File: src/rtl/write_arbiter_pkg.sv
// Shared encodings and width helpers for the write-side arbiter.
package write_arbiter_pkg;

  // AW/W channel sequencer states
  localparam logic [1:0] AW_IDLE  = 2'd0;
  localparam logic [1:0] AWREG    = 2'd1;
  localparam logic [1:0] AW_ALLOW = 2'd2;
  localparam logic [1:0] W_ALLOW  = 2'd3;

  // B channel sequencer states
  localparam logic [1:0] B_IDLE  = 2'd0;
  localparam logic [1:0] B_UNREG = 2'd1;
  localparam logic [1:0] B_ALLOW = 2'd2;

  // Index width for n items, never narrower than one bit
  function automatic int idx_width(input int n);
    return (n > 1) ? $clog2(n) : 1;
  endfunction

  // Number of tracker entries for m masters with n IDs each
  function automatic int entry_count(input int m, input int n);
    return m * n;
  endfunction

endpackage

File: src/rtl/addr_decode.sv
// Maps an address onto a slave index: (addr / SLICE_SIZE) mod S.
module addr_decode
  import write_arbiter_pkg::*;
#(
  parameter int          ADDR_WIDTH = 32,
  parameter logic [31:0] SLICE_SIZE = 32'h00010000,
  parameter int          S          = 2,
  localparam int         SW         = idx_width(S)
) (
  input  logic [ADDR_WIDTH-1:0] addr,
  output logic [SW-1:0]         sel
);

  // S is a power of two, so the modulo keeps the low slice-index bits
  assign sel = SW'((addr / ADDR_WIDTH'(SLICE_SIZE)) % ADDR_WIDTH'(S));

endmodule

File: src/rtl/write_id_tracker.sv
// Outstanding write tracker: one {valid, slave} entry per master/ID pair.
module write_id_tracker
  import write_arbiter_pkg::*;
#(
  parameter int  M                     = 2,
  parameter int  NUM_OUTSTANDING_TRANS = 2,
  parameter int  SW                    = 1,
  localparam int MW                    = idx_width(M),
  localparam int IDW                   = idx_width(NUM_OUTSTANDING_TRANS),
  localparam int E                     = entry_count(M, NUM_OUTSTANDING_TRANS)
) (
  input  logic           clk,
  input  logic           clr,
  input  logic           set_en,
  input  logic [MW-1:0]  set_master,
  input  logic [IDW-1:0] set_id,
  input  logic [SW-1:0]  set_slave,
  input  logic           clear_en,
  input  logic [MW-1:0]  clear_master,
  input  logic [IDW-1:0] clear_id,
  output logic [E-1:0]   valid,
  output logic [SW-1:0]  slave [E]
);

  logic [MW+IDW-1:0] set_idx;
  logic [MW+IDW-1:0] clear_idx;

  assign set_idx   = {set_master, set_id};
  assign clear_idx = {clear_master, clear_id};

  // Entry update; the set is written last so it wins a same-entry collision
  always_ff @(posedge clk or posedge clr) begin
    if (clr) begin
      valid <= '0;
      for (int e = 0; e < E; e++) slave[e] <= '0;
    end else begin
      if (clear_en) valid[clear_idx] <= 1'b0;
      if (set_en) begin
        valid[set_idx] <= 1'b1;
        slave[set_idx] <= set_slave;
      end
    end
  end

endmodule

File: src/rtl/write_arbiter.sv
// Write-side arbiter: round-robin AW with W locked to the AW winner until
// its last beat, and round-robin B responses validated against a tracker.
module write_arbiter
  import write_arbiter_pkg::*;
#(
  parameter int          M                     = 2,
  parameter int          S                     = 2,
  parameter int          NUM_OUTSTANDING_TRANS = 2,
  parameter int          ADDR_WIDTH            = 32,
  parameter logic [31:0] SLICE_SIZE            = 32'h00010000,
  localparam int         MW                    = idx_width(M),
  localparam int         SW                    = idx_width(S),
  localparam int         IDW                   = idx_width(NUM_OUTSTANDING_TRANS),
  localparam int         E                     = entry_count(M, NUM_OUTSTANDING_TRANS)
) (
  input  logic                    clk,
  input  logic                    clr,
  input  logic [M-1:0]            AW_request_f,
  input  logic [M*ADDR_WIDTH-1:0] AW_addr_f,
  input  logic [M*IDW-1:0]        AW_id_f,
  input  logic [S-1:0]            AW_finish_f,
  output logic [M-1:0]            AW_grant_f,
  output logic [M*SW-1:0]         AW_sel_f,
  input  logic [M-1:0]            W_last_f,
  output logic [M-1:0]            W_grant_f,
  output logic [SW-1:0]           W_sel_f,
  input  logic [S-1:0]            B_request_f,
  input  logic [S*(MW+IDW)-1:0]   B_id_f,
  input  logic [S-1:0]            B_finish_f,
  output logic [S-1:0]            B_grant_f,
  output logic [S*MW-1:0]         B_sel_f
);

  logic [1:0]        aw_state;
  logic [MW-1:0]     aw_sender;
  logic [SW-1:0]     aw_slave;
  logic [1:0]        b_state;
  logic [SW-1:0]     b_sender;
  logic [MW-1:0]     b_master;
  logic [IDW-1:0]    b_tid;

  logic [E-1:0]      trk_valid;
  logic [SW-1:0]     trk_slave [E];

  logic [IDW-1:0]    aw_id_cur;
  logic [SW-1:0]     aw_sel_cur;
  logic [MW+IDW-1:0] aw_idx;
  logic [MW+IDW-1:0] b_id_cur;
  logic              b_hit;

  for (genvar g = 0; g < M; g++) begin : g_dec
    addr_decode #(
      .ADDR_WIDTH (ADDR_WIDTH),
      .SLICE_SIZE (SLICE_SIZE),
      .S          (S)
    ) u_dec (
      .addr (AW_addr_f[g*ADDR_WIDTH +: ADDR_WIDTH]),
      .sel  (AW_sel_f[g*SW +: SW])
    );
  end

  // The routed master is carried in the upper bits of each slave's B ID
  for (genvar j = 0; j < S; j++) begin : g_bsel
    assign B_sel_f[j*MW +: MW] = B_id_f[j*(MW+IDW)+IDW +: MW];
  end

  assign aw_id_cur  = AW_id_f[aw_sender*IDW +: IDW];
  assign aw_sel_cur = AW_sel_f[aw_sender*SW +: SW];
  assign aw_idx     = {aw_sender, aw_id_cur};
  assign b_id_cur   = B_id_f[b_sender*(MW+IDW) +: MW+IDW];
  assign b_hit      = B_request_f[b_sender] && trk_valid[b_id_cur] &&
                      (trk_slave[b_id_cur] == b_sender);

  write_id_tracker #(
    .M                     (M),
    .NUM_OUTSTANDING_TRANS (NUM_OUTSTANDING_TRANS),
    .SW                    (SW)
  ) u_tracker (
    .clk          (clk),
    .clr          (clr),
    .set_en       (aw_state == AWREG),
    .set_master   (aw_sender),
    .set_id       (aw_id_cur),
    .set_slave    (aw_sel_cur),
    .clear_en     (b_state == B_UNREG),
    .clear_master (b_master),
    .clear_id     (b_tid),
    .valid        (trk_valid),
    .slave        (trk_slave)
  );

  // AW/W sequencer: pick a master with a free ID, then hold it through its W burst
  always_ff @(posedge clk or posedge clr) begin
    if (clr) begin
      aw_state  <= AW_IDLE;
      aw_sender <= '0;
      aw_slave  <= '0;
    end else begin
      case (aw_state)
        AW_IDLE: begin
          if (AW_request_f[aw_sender] && !trk_valid[aw_idx]) aw_state <= AWREG;
          else aw_sender <= aw_sender + 1'b1;
        end
        AWREG: begin
          aw_slave <= aw_sel_cur;
          aw_state <= AW_ALLOW;
        end
        AW_ALLOW: begin
          if (AW_finish_f[aw_slave]) aw_state <= W_ALLOW;
        end
        W_ALLOW: begin
          if (W_last_f[aw_sender]) begin
            aw_state  <= AW_IDLE;
            aw_sender <= aw_sender + 1'b1;
          end
        end
        default: aw_state <= AW_IDLE;
      endcase
    end
  end

  // B sequencer: accept only responses that match an outstanding entry from this slave
  always_ff @(posedge clk or posedge clr) begin
    if (clr) begin
      b_state  <= B_IDLE;
      b_sender <= '0;
      b_master <= '0;
      b_tid    <= '0;
    end else begin
      case (b_state)
        B_IDLE: begin
          if (b_hit) begin
            b_state  <= B_UNREG;
            b_master <= b_id_cur[MW+IDW-1:IDW];
            b_tid    <= b_id_cur[IDW-1:0];
          end else begin
            b_sender <= b_sender + 1'b1;
          end
        end
        B_UNREG: b_state <= B_ALLOW;
        B_ALLOW: begin
          if (B_finish_f[b_sender]) begin
            b_state  <= B_IDLE;
            b_sender <= b_sender + 1'b1;
          end
        end
        default: b_state <= B_IDLE;
      endcase
    end
  end

  // Grant decode from the sequencer states; everything else stays low
  always_comb begin
    AW_grant_f = '0;
    W_grant_f  = '0;
    W_sel_f    = '0;
    B_grant_f  = '0;
    if (aw_state == AW_ALLOW) AW_grant_f[aw_sender] = 1'b1;
    if (aw_state == W_ALLOW) begin
      W_grant_f[aw_sender] = 1'b1;
      W_sel_f              = aw_slave;
    end
    if (b_state == B_ALLOW) B_grant_f[b_sender] = 1'b1;
  end

endmodule

File: config.mk
export PLATFORM = asap7
export DESIGN_NAME = write_arbiter
export DESIGN_NICKNAME = d
export VERILOG_FILES = /design/src/rtl/write_arbiter_pkg.sv /design/src/rtl/addr_decode.sv /design/src/rtl/write_id_tracker.sv /design/src/rtl/write_arbiter.sv
export SDC_FILE = /design/constraint.sdc
export NUM_CORES = 1
export LEC_CHECK = 0
export BUFFER_PORTS_ARGS = -buffer_cell BUFx2_ASAP7_75t_R
export CAP_MARGIN = 10
export CORE_MARGIN = 1
export CORE_UTILIZATION = 45
export CORNER = TC
export CTS_CLUSTER_SIZE = 14
export DETAILED_ROUTE_END_ITERATION = 10
export MAX_ROUTING_LAYER = M5
export PLACE_DENSITY = 0.91
export SLEW_MARGIN = 20
export SYNTH_ARGS = -nofsm -noshare
export SYNTH_HDL_FRONTEND = slang
export SYNTH_HIERARCHICAL = 1
export SYNTH_MINIMUM_KEEP_SIZE = 0
export SYNTH_SLANG_ARGS = --single-unit
File: constraint.sdc
# times in ps, capacitances in fF
create_clock -name clk -period 317 [get_ports clk]
set_input_delay 79.25 -clock clk [delete_from_list [all_inputs] [get_ports clk]]
set_output_delay 79.25 -clock clk [all_outputs]
set_load 2 [all_outputs]
# Word-level counts from Yosys, hierarchy flattened
# Index checks and enable logic that the tools add are counted.
[totals]
ff_bits = 17
input_bits = 82
output_inout_bits = 11
word_cells = 113
[op_classes]
n_addsub = 2
order_cmp = 13
eq_ne = 13
shifts = 3
n_mux = 47
bitwise = 5
reduce_logical = 18
[ops]
columns = ["op", "n"]
rows = [
  ["1-bit two-way mux", 24],
  ["2-bit two-way mux", 8],
  ["2-bit != test, second input constant", 7],
  ["2-bit by 3-bit less-than comparator with 1-bit output, second input constant", 3],
  ["3-bit AND reduction", 3],
  ["1-bit logical AND", 8],
  ["4-bit two-way mux", 2],
  ["2-bit one-hot mux with 4 select lines", 1],
  ["1-bit binary-select mux with 2-bit select", 3],
  ["1-bit demux with 2-bit select", 3],
  ["2-bit equality test, second input constant", 3],
  ["3-bit greater-or-equal comparator, second input constant", 2],
  ["1-bit by 2-bit less-than comparator with 1-bit output, second input constant", 3],
  ["2-bit NOT with 3-bit output", 2],
  ["2-bit one-hot mux with 3 select lines", 1],
  ["4-bit bitwise AND", 1],
  ["4-bit bitwise mux", 1],
  ["2-bit by 1-bit equality test with 1-bit output, second input constant", 2],
  ["2-bit by 1-bit greater-or-equal comparator with 1-bit output, second input constant", 2],
  ["2-bit logical NOT", 2],
  ["4-bit NOT", 1],
  ["4-bit bitwise OR", 1],
  ["1-bit one-hot mux with 2 select lines", 2],
  ["2-bit AND reduction", 2],
  ["9 further kinds", 14],
]

# Longest topological paths before layout
# Gate-level depths: netlist (run 1).
[depth]
word_depth = 9
mapped_depth = 7
depth_no_buf = 7

# By module
# Netlist (run 1), hierarchy kept.
[modules_own_cells]
columns = ["module", "n_inst", "cells_each", "area_per_inst_um2", "seq_area_each_um2"]
rows = [
  ["write_arbiter", 1, 106, 12.655, 3.412],
  ["write_id_tracker", 1, 45, 5.949, 3.033],
  ["addr_decode", 2, 1, 0.073, 0.000],
]

# Worst setup path before layout (run 1)
# No wires, ideal clock.
[synth_path]
path_type = "reg-to-reg"
from = "register b_sender"
to = "register b_master"
arrival_ps = 262.5
required_ps = 308.5
setup_slack_ps = 46.0
stages_incl_launch_ff = 8
path_buffers = 1
period_less_slack_ps = 271.0
cell_sequence = "DFFASRHQNx1 -> INVx2 -> BUFx3 -> AO21x1 -> AND3x1 -> OAI21x1 -> OR4x1 -> OA211x2"
[synth_via]
elab_chain_cells = 8
elab_cells_between_ends = 13
cone_classes = "eq/ne (1); shift (1); mux (7); bitwise (1); reduce/logical (3)"
[synth_lines]
columns = ["item", "line", "source"]
rows = [
  ["start, declared", "write_arbiter.sv:38", "logic [SW-1:0] b_sender;"],
  ["start signal, assigned", "write_arbiter.sv:137", "b_sender <= b_sender + 1'b1;"],
  ["start signal, assigned", "write_arbiter.sv:144", "b_sender <= b_sender + 1'b1;"],
  ["4-bit by 3-bit variable part select with 2-bit output", "write_arbiter.sv:70", "assign b_id_cur = B_id_f[b_sender*(MW+IDW) +: MW+IDW];"],
  ["2-bit NOT with 3-bit output (not written as such)", "write_arbiter.sv:72", "(trk_slave[b_id_cur] == b_sender);"],
  ["1-bit binary-select mux with 2-bit select", "write_arbiter.sv:72", ""],
  ["1-bit two-way mux (not written as such) (2 in a row)", "write_arbiter.sv:72", ""],
  ["1-bit equality test", "write_arbiter.sv:72", ""],
  ["1-bit logical AND", "write_arbiter.sv:71", "assign b_hit = B_request_f[b_sender] && trk_valid[b_id_cur] &&"],
  ["2-bit AND reduction (no line)", "-", ""],
  ["end signal, assigned", "write_arbiter.sv:134", "b_master <= b_id_cur[MW+IDW-1:IDW];"],
  ["end, declared", "write_arbiter.sv:39", "logic [MW-1:0] b_master;"],
]
# Parallel ways exist; a longest one is shown, timed or not. The select of a mux whose other input is x is not followed.
# A chain may end at the register's enable or synchronous reset.

# Worst setup path after layout (run 1)
[layout_path]
from = "register b_sender"
to = "output B_grant_f[1]"
[layout_via]
elab_chain_cells = 5
elab_cells_between_ends = 6
cone_classes = "order compare (2); mux (3); reduce/logical (1)"
[layout_lines]
columns = ["item", "line", "source"]
rows = [
  ["1-bit by 2-bit less-than comparator with 1-bit output (not written as such) / 1-bit greater-or-equal comparator (equally long branches)", "write_arbiter.sv:163", "if (b_state == B_ALLOW) B_grant_f[b_sender] = 1'b1;"],
  ["1-bit logical AND (not written as such)", "write_arbiter.sv:163", ""],
  ["1-bit two-way mux (not written as such)", "write_arbiter.sv:163", ""],
  ["1-bit demux with 1-bit select *", "write_arbiter.sv:163", ""],
  ["2-bit two-way mux *", "write_arbiter.sv:163", ""],
  ["end, declared", "write_arbiter.sv:30", "output logic [S-1:0] B_grant_f,"],
]
# Every way passes the cells marked *; elsewhere a longest branch is shown, timed or not.

==> results of run 1 <==
[cell type report]
class | count | area, um^2 | share of cell area [%]
well taps | 46 | 1.341 | 5.819
flip-flops and latches | 17 | 6.444 | 27.96
clock buffers | 4 | 0.4228 | 1.834
repair buffers | 35 | 2.624 | 11.39
tie cells | 17 | 0.7436 | 3.226
multi-input cells | 96 | 10.12 | 43.90
inverters | 30 | 1.356 | 5.882
[routing by layer]
layer / vias to the layer above / share of wire [%] / track usage (%)
M5: 0 / 4.6 / 2.836
M3: 85 / 48 / 14.50
M1: 584 / - / -
M7: - / 0 / -
M6: 0 / 0 / -
M4: 12 / 10 / 1.981
M2: 777 / 37 / 14.27
[synth_stat cells, types with 2 or more instances]
library cell,count
OR2x2,2
OAI21x1,2
AO21x1,12
AND2x2,13
OR4x1,7
INVx1,28
AOI21x1,2
NAND2x1,8
DFFASRHQNx1,17
OR3x1,5
BUFx2,5
AO211x2,3
OA21x2,11
TIEHIx1,2
OA211x2,8
BUFx6f,2
AND3x1,10
XNOR2x2,2
NOR2x1,3
[worst reg2reg max path, stage delays in order (launching register included)]
cell and delay (ps):
DFFASRHQNx1 72, BUFx3 28, BUFx3 23, AND2x2 27, AO21x1 24, AO211x2 30
AND2x4 23, OR4x1 36, OA211x2 37
[power by group through the flow]
stage	Clock (W)	Sequential [W]	Combinational, W
final	0.0000432	0.000136	0.000307
after global routing	0.0000450	0.000138	0.000321
after CTS	0.0000437	0.000136	0.000307
after detailed placement	0	0.000141	0.000296
after global placement	0	0.000141	0.000291
after floorplan	0	0.000132	0.000269
[through the flow]
stage          cells  total power [W]  setup WS [ps]  util, %
2_1_floorplan    168        0.0004007          45.97        -
3_5_place_dp     239        0.0004376          11.07    56.27
6_report         245        0.0004862          13.48    57.76
5_1_grt          245        0.0005037          4.605    57.76
3_3_place_gp     239        0.0004320          11.99    56.27
4_1_cts          245        0.0004860          13.36    57.76
[registers in the layout (all words and copies together) (netlist names)]
name and count:
aw_sender 1, aw_slave 1, u_tracker/slave 4, b_tid 1, b_state 2, u_tracker/valid 4, aw_state 2, b_sender 1
b_master 1
[cells by family (layout without fill, tap and decap cells)]
family | after synthesis | after routing | share of synthesized area, %
compound gates | 42 | 42 | 26.05
xor+xnor | 2 | 2 | 1.711
buf+inv | 38 | 69 | 11.20
flops | 17 | 17 | 34.37
other cells | 2 | 17 | 0.4666
simple gates | 52 | 52 | 26.21
[worst paths after layout]
| path | start | end | slack, ps | cells past startpoint |
|---|---|---|---|---|
| worst max-delay path | b_sender | B_grant_f[1] | 13 | 4 |
| worst min-delay path | clr | u_tracker/valid[0] | 40 | 2 |
| worst max register to register | b_sender | b_tid | 16 | 8 |
| worst min register to register | u_tracker/valid[3] | u_tracker/valid[3] | 56 | 1 |
| max in group asynchronous | clr | b_state[1] | 249 | 2 |
| min in group clk | u_tracker/valid[3] | u_tracker/valid[3] | 56 | 1 |
[timing repair]
| action | in CTS | in global routing |
|---|---|---|
| setup buffers | 2 | 0 |
| hold buffers | 0 | 0 |
| endpoints found under the setup margin | 1 | 0 |
==> impl_metrics.py, run 1 <==
metrics = {
    "status": {
        "status": "completed",
    },
    "clock_tree": {
        "cts_buffers": 3,
        "cts_tree": "built",
        "clk_path_buf_depth": 2,
        "root_buffer": "BUFx2",
        "clock_sinks": 17,
        "clk_latency_ps": 46,
        "ctsHtreeMaxLevel": 1,
        "clk_pin_slew_ps": 32,
        "cts.repair.resized": 0,
    },
    "synthesis": {
        "synth.largest_area_cell": "DFFASRHQNx1",
        "synth-seq-cells": 17,
        "postSynth.asyncResetShare_pct": 100.0,
        "synth.yosys.seq_area_share_pct": 34.37,
        "syn-instance-count": 153,
        "yosysWarnings": 35,
        "synth_flop_cell": "DFFASRHQNx1",
        "yosys-top-cells-area": "DFFASRHQNx1 (34%), INVx1 (6.5%), AND2x2 (6.1%)",
        "synth_top_area_share_pct": 34.37,
        "synth.distinct_cells": 30,
        "avgSynthCellArea_um2": 0.1225,
        "syn_area_um2": 18.75,
    },
    "global_routing": {
        "grt_pass1_wl_um": 612,
        "grt.overflow.total": 0,
        "grt_pass1_vias": 1468,
        "grt_max_degree": 13,
        "grt_usage_pct": 9.009,
    },
    "pwr": {
        "p_sw_w": 0.0001975,
        "ir_drop_v": 0.007229,
        "pwr-share-seq_pct": 27.9,
        "switching_share_pct": 40.62,
        "clkPwrFrac_pct": 8.9,
        "pwr-share-comb_pct": 63.2,
        "internal-power_w": 0.0002887,
        "powerDensity_nw_per_um2": 21090,
        "p_leak_nw": 15.60,
    },
    "floorplan": {
        "start_util_pct": 46.99,
        "core_area_um2": 39.91,
        "die_width_um": 8.454,
        "ios": 93,
        "die_area_um2": 71.47,
        "num_rows": 23,
        "die_h_um": 8.454,
    },
    "critical_path": {
        "cpLargestDelayFamily": "buffers and inverters",
        "slowest_delay_ps": 72,
        "path_buf_inv": 3,
        "path_cells": "INVx2, BUFx3, AND3x1, BUFx2",
        "cp_max_fo": 8,
        "worstSetupStartpointType": "register",
        "critPathCaptureType": "output pin",
        "critPathSlowestCell": "DFFASRHQNx1",
        "crit_type": "reg -> out",
        "critPathArrivalTime_ps": 224,
        "worstPathRequired_ps": 238,
    },
    "layout": {
        "final_cell_area_um2": 23.05,
        "layout_common_cells": "BUFx2 (33), INVx1 (28), DFFASRHQNx1 (17), TIEHIx1 (17), AND2x2 (13)",
        "layout.nets": 282,
        "area_delta_synth_final_pct": 22.94,
        "diodes": 0,
        "layout-drive-gt1-share_pct": 41.21,
        "mostFrequentLayoutCell": "BUFx2",
        "fillers": 217,
    },
    "drt": {
        "wl_m2_um": 136,
        "wl_m4_um": 37,
        "route.m3.wl_um": 178,
        "dr.pass1.iters": 3,
        "ant_nets": 0,
        "wirelength_um": 369,
        "via_count": 1458,
        "wire_per_inst_um": 1.506,
        "drtIter0Drc": 10,
        "vias_per_cell": 5.951,
        "drcViolationCount": 0,
    },
    "timing": {
        "slew_viol_final": 0,
        "fin_tns_setup_ps": 0,
        "worst_pin_slew_ps": 93.18,
        "finalHoldViolCount": 0,
        "grt_setup_unrepaired": "no",
        "max_freq_mhz": 3295,
        "fin_crit_sh_pct": 95.75,
        "final-setup-viol-count": 0,
        "skew_ps": 5.243,
        "max_slew_margin_pct": 70.88,
        "fin_crit_ps": 303.5,
        "fin_hold_ws_ps": 40.22,
    },
    "placed_design": {
        "io_buffer_count": 30,
        "place_area_um2": 22.45,
        "place_hpwl_um": 303.6,
        "gp_congestion": 0.5538,
    },
    "hold_path": {
        "min_path_type": "in -> async",
    },
    "flow_run": {
        "drv_cap": 0,
    },
}
Power figures use the tool's default switching activity.
==> run 2, diff against run 1 <==
--- a/config.mk
+++ b/config.mk
@@ -7,6 +7,7 @@
 export LEC_CHECK = 0
 export BUFFER_PORTS_ARGS = -buffer_cell BUFx2_ASAP7_75t_R
 export CAP_MARGIN = 10
+export CORE_ASPECT_RATIO = 0.9
 export CORE_MARGIN = 1
 export CORE_UTILIZATION = 45
 export CORNER = TC
==> run 2 against run 1 <==
  * Cell area shrank 1.2%
  * Cell count down 1.2%
  * Die area about the same
  * Critical path depth did not move
  * Non-clock buffer count is 1 lower
  * Sequential power hardly changed
  * Routed wire length decreased by 4.6%
  * Global-route usage decreased by 0.55 points
  * Via count fell by 1.5%
  * Setup slack worse by 3.9 ps
  * Maximum frequency is 1.3% lower
  * Clock power fell by 26%
  * Highest routed layer unchanged
==> impl_metrics.py, run 2 (synthesis gave the netlist of run 1 again) <==
metrics = {
    "status": {
        "status": "completed",
    },
    "floorplan": {
        "core_area_um2": 40.10,
        "die_area_um2": 71.52,
        "num_rows": 22,
        "ios": 93,
        "start_util_pct": 46.76,
        "die_h_um": 8.124,
        "die_width_um": 8.804,
    },
    "flow_run": {
        "drv_cap": 0,
    },
    "layout": {
        "layout_common_cells": "BUFx2 (34), INVx1 (28), DFFASRHQNx1 (17), TIEHIx1 (17), AND2x2 (13)",
        "layout.nets": 281,
        "mostFrequentLayoutCell": "BUFx2",
        "diodes": 0,
        "top_regs": "u_tracker/slave (4), u_tracker/valid (4)",
        "finalNonFillerCells": 242,
        "fillers": 219,
        "layout-drive-gt1-share_pct": 40.91,
        "regArea_um2": 6.444,
        "area_delta_synth_final_pct": 21.46,
        "multi_input_area_um2": 10.12,
    },
    "global_routing": {
        "grt_usage_pct": 8.460,
        "grt.overflow.total": 0,
        "grt_use_m2_pct": 14.84,
        "grtUsagem4_pct": 0.8102,
        "grt-busiest-layer": "M2",
        "grt_pass1_wl_um": 613,
        "use_m3_pct": 12.92,
        "grt_pass1_vias": 1410,
        "grt_max_degree": 10,
    },
    "drt": {
        "drcViolationCount": 0,
        "via_count": 1436,
        "wirelength_um": 352,
        "vias_per_cell": 5.934,
        "wl_m4_um": 28,
        "route.m3.wl_um": 167,
        "drtIter0Drc": 22,
        "wl_m2_um": 137,
        "dr.pass1.iters": 2,
        "ant_nets": 0,
        "wire_per_inst_um": 1.455,
    },
    "timing": {
        "fin_crit_sh_pct": 96.99,
        "final-setup-viol-count": 0,
        "fin_tns_setup_ps": 0,
        "grt_setup_unrepaired": "no",
        "worst_pin_slew_ps": 84.70,
        "max_freq_mhz": 3253,
        "max_slew_margin_pct": 73.53,
        "fin_crit_ps": 307.5,
        "finalWorstSetupSlack_ps": 9.549,
        "slew_viol_final": 0,
        "skew_ps": 3.219,
        "finalHoldViolCount": 0,
    },
    "critical_path": {
        "r2r_slack_ps": 21,
        "reg2reg_to": "b_tid",
        "critPathArrivalTime_ps": 228,
        "crit_type": "reg -> out",
        "crit_end": "B_grant_f[1]",
        "r2r-start": "b_sender",
        "worstSetupStartpointType": "register",
        "rr_worst_depth": 7,
        "critPathCaptureType": "output pin",
        "worstPathRequired_ps": 238,
        "cp_max_fo": 8,
        "startpoint": "b_sender",
    },
    "clock_tree": {
        "clk_latency_ps": 44,
        "ctsHtreeMaxLevel": 1,
        "clock_sinks": 17,
        "cts.repair.resized": 0,
        "clk_path_buf_depth": 2,
        "root_buffer": "BUFx2",
        "cts_hold_buf": 0,
        "cts_setup_buffers": 1,
        "cts_tree": "built",
        "cts_buffers": 3,
        "clk_pin_slew_ps": 29,
    },
    "placed_design": {
        "place_hpwl_um": 299.8,
        "placed_cells": 237,
        "pre_cts_ws_ps": 16.96,
        "gp_congestion": 0.5171,
        "io_buffer_count": 30,
    },
    "pwr": {
        "powerDensity_nw_per_um2": 20720,
        "p_leak_nw": 15.25,
        "ir_drop_v": 0.005327,
    },
    "hold_path": {
        "min_path_type": "in -> async",
    },
}
run 2: cell type report:
type / count / area share (%)
clock buffer: 4 / 1.280
inverter: 30 / 5.954
multi-input combinational: 96 / 44.43
sequential: 17 / 28.30
tap: 44 / 5.634
tie: 17 / 3.265
timing repair buffer: 34 / 11.14
run 2: report_power, final:
group           total, W  switching (W)  internal, W
sequential      0.000139      0.0000276     0.000111
clock          0.0000320      0.0000191    0.0000129
combinational   0.000301       0.000149     0.000152
run 2: metal layers:
| layer | vias to the layer above | part of all wire [%] |
|---|---|---|
| M7 | - | 0 |
| M4 | 24 | 8.0 |
| M3 | 91 | 47 |
| M1 | 582 | - |
| M2 | 739 | 39 |
| M5 | 0 | 5.4 |
| M6 | 0 | 0 |
run 2: worst min path at each step:
| stage | start | to | slack [ps] |
|---|---|---|---|
| after floorplan | u_tracker/valid[3] | u_tracker/valid[3] | 55 |
| after global placement | u_tracker/valid[3] | u_tracker/valid[3] | 57 |
| after detailed placement | u_tracker/valid[3] | u_tracker/valid[3] | 58 |
| after CTS | clr | u_tracker/valid[3] | 43 |
| after global routing | clr | u_tracker/valid[3] | 43 |
| final | clr | u_tracker/valid[3] | 44 |
run 2: worst max-delay path, cell delays in order (launching register included):
cell and delay, ps:
DFFASRHQNx1 76, INVx2 28, BUFx3 31, AND3x1 26
BUFx2 21
run 2: metrics by stage:
stage,util (%),hold slack (ps),power (W),area [um^2]
after CTS,56.80,43.23,0.0004719,22.77
after floorplan,-,55.13,0.0004007,19.41
after detailed placement,55.85,58.10,0.0004380,22.39
after global routing,56.80,43.44,0.0004903,22.77
after global placement,55.85,56.68,0.0004323,22.39
final,56.80,44.21,0.0004718,22.77
==> run 3, diff against run 2 <==
--- a/config.mk
+++ b/config.mk
@@ -9,15 +9,13 @@
 export CAP_MARGIN = 10
 export CORE_ASPECT_RATIO = 0.9
 export CORE_MARGIN = 1
-export CORE_UTILIZATION = 45
+export CORE_UTILIZATION = 43
 export CORNER = TC
 export CTS_CLUSTER_SIZE = 14
 export DETAILED_ROUTE_END_ITERATION = 10
 export MAX_ROUTING_LAYER = M5
-export PLACE_DENSITY = 0.91
+export PLACE_DENSITY = 0.9
 export SLEW_MARGIN = 20
 export SYNTH_ARGS = -nofsm -noshare
 export SYNTH_HDL_FRONTEND = slang
-export SYNTH_HIERARCHICAL = 1
-export SYNTH_MINIMUM_KEEP_SIZE = 0
 export SYNTH_SLANG_ARGS = --single-unit
==> run 3 against run 2 <==
  * Maximum frequency up 3.5%
  * Clock-buffer cell count unchanged
  * Critical endpoint is now AW_grant_f[1]
  * Cell area down 6.8%
  * Highest routed layer unchanged
  * Cell count down 8.3%
==> impl_metrics.py, run 3 <==
metrics = {
    "timing": {
        "skew_ps": 3.347,
        "finalHoldViolCount": 0,
        "fin_crit_ps": 297.1,
        "slew_viol_final": 0,
        "worst_pin_slew_ps": 145.2,
        "fin_tns_setup_ps": 0,
        "max_freq_mhz": 3366,
        "final-setup-viol-count": 0,
        "grt_setup_unrepaired": "no",
        "fin_crit_sh_pct": 93.73,
        "fin_hold_ws_ps": 56.08,
        "max_slew_margin_pct": 54.63,
    },
    "clock_tree": {
        "cts_hold_buf": 0,
        "clk_path_buf_depth": 2,
        "ctsHtreeMaxLevel": 1,
        "cts_buffers": 3,
        "cts_tree": "built",
        "clock_sinks": 17,
        "clk_latency_ps": 45,
        "clk_pin_slew_ps": 30,
        "root_buffer": "BUFx2",
    },
    "layout": {
        "diodes": 0,
        "fillers": 219,
        "mostFrequentLayoutCell": "BUFx2",
        "area_delta_synth_final_pct": 24.23,
        "layout-drive-gt1-share_pct": 40.56,
        "layout.nets": 263,
        "layout_common_cells": "BUFx2 (34), INVx1 (19), DFFASRHQNx1 (17), TIEHIx1 (17)",
        "top_regs": "u_tracker.slave (4), u_tracker.valid (4)",
    },
    "synthesis": {
        "syn_area_um2": 17.09,
        "avgSynthCellArea_um2": 0.1275,
        "yosys-top-cells-area": "DFFASRHQNx1 (38%), OA21x2 (6.0%), AND2x2 (5.6%)",
        "synth.yosys.seq_area_share_pct": 37.71,
        "postSynth.asyncResetShare_pct": 100.0,
        "synth.largest_area_cell": "DFFASRHQNx1",
        "synth_flop_cell": "DFFASRHQNx1",
        "synth.most_common_cell": "INVx1",
        "synth-seq-cells": 17,
        "synth.distinct_cells": 26,
        "yosysWarnings": 1,
        "syn-instance-count": 134,
        "synthTopCellsByCount": "INVx1 (19), DFFASRHQNx1 (17), AND2x2 (11), AO21x1 (11)",
        "synth_top_area_share_pct": 37.71,
    },
    "drt": {
        "ant_nets": 0,
        "wire_per_inst_um": 1.509,
        "wirelength_um": 335,
        "via_count": 1338,
        "drtIter0Drc": 5,
        "dr.pass1.iters": 2,
        "vias_per_cell": 6.027,
        "drcViolationCount": 0,
    },
    "critical_path": {
        "critPathArrivalTime_ps": 218,
        "cpLargestDelayFamily": "flip-flops",
        "critPathSlowestCell": "DFFASRHQNx1",
        "worstSetupStartpointType": "register",
        "worstPathRequired_ps": 238,
        "cp_max_fo": 8,
        "path_buf_inv": 2,
        "path_cells": "INVx1, AND3x1, BUFx2",
        "slowest_delay_ps": 92,
        "critPathCaptureType": "output pin",
        "crit_type": "reg -> out",
    },
    "placed_design": {
        "place_hpwl_um": 261.1,
        "io_buffer_count": 30,
        "gp_congestion": 0.5792,
    },
    "floorplan": {
        "die_h_um": 7.980,
        "num_rows": 21,
        "ios": 93,
        "start_util_pct": 45.75,
        "die_area_um2": 68.98,
        "core_area_um2": 37.35,
        "die_width_um": 8.644,
    },
    "pwr": {
        "ir_drop_v": 0.004927,
        "powerDensity_nw_per_um2": 20350,
        "p_leak_nw": 14.27,
    },
    "global_routing": {
        "grt.overflow.total": 0,
        "grt_usage_pct": 7.811,
        "grt_max_degree": 18,
        "grt_pass1_wl_um": 546,
        "grt_pass1_vias": 1290,
    },
    "hold_path": {
        "min_path_type": "in -> reg",
    },
    "status": {
        "status": "completed",
    },
    "flow_run": {
        "drv_cap": 0,
    },
}
[run 3: cell type report]
cell class | count | area, um^2 | share of cell area (%)
sequential | 17 | 6.444 | 30.36
tie | 17 | 0.7436 | 3.503
multi-input combinational | 89 | 9.127 | 42.99
inverter | 20 | 0.8894 | 4.190
clock buffer | 4 | 0.2916 | 1.374
timing repair buffer | 33 | 2.508 | 11.81
tap | 42 | 1.225 | 5.769
[run 3: worst paths after layout]
check,startpoint,endpoint,slack [ps],cells after the start
setup / recovery,aw_state[1],AW_grant_f[1],20,3
hold / removal,AW_addr_f[16],u_tracker.slave[2],56,2
setup reg to reg,b_sender,b_tid,24,6
hold reg to reg,u_tracker.valid[3],u_tracker.valid[3],59,1
max in group asynchronous,clr,u_tracker.slave[1],225,2
min in group asynchronous,clr,aw_sender,63,2
[run 3: power breakdown]
part           switching [W]  leakage, nW  internal, W
clock              0.0000200        0.273    0.0000129
combinational       0.000121         10.9     0.000133
sequential         0.0000356         3.09     0.000110
total               0.000176         14.3     0.000256
[run 3: what timing repair did]
| item | in CTS | in global routing |
|---|---|---|
| resized for setup | 0 | 0 |
| hold endpoints to repair | 0 | 0 |
| setup buffers | 0 | 1 |
| endpoints found under the setup margin | 0 | 2 |
[run 3: through the flow]
step	cell area [um^2]	utilization, %	total power (W)	instances	setup WS [ps]
finish	21.23	56.83	0.0004319	222	19.89
global route	21.23	56.83	0.0004497	222	11.72
CTS	21.08	56.44	0.0004280	221	8.147
detailed placement	20.79	55.66	0.0003956	217	9.942
global placement	20.79	55.66	0.0003910	217	12.48
floorplan	17.79	-	0.0003593	150	33.69
[run 3: metal layers]
metal  vias to the layer above  track usage (%)  routed length [um]
M7                           -                -                   0
M6                           0                -                   0
M5                           0            1.467                   5
M4                           9            2.233                  30
M3                          69            11.35                 153
M2                         727            14.21                 144
M1                         533                -                   -
[run 3: cell families (layout without fill, tap and decap cells)]
family	Yosys count	after routing	synth area share (%)
AO/OA/AOI/OAI	41	41	27.13
XOR/XNOR	1	1	0.9386
buffers and inverters	27	57	8.618
flip-flops	17	17	37.71
other	1	17	0.2560
AND/OR/NAND/NOR	47	47	25.34
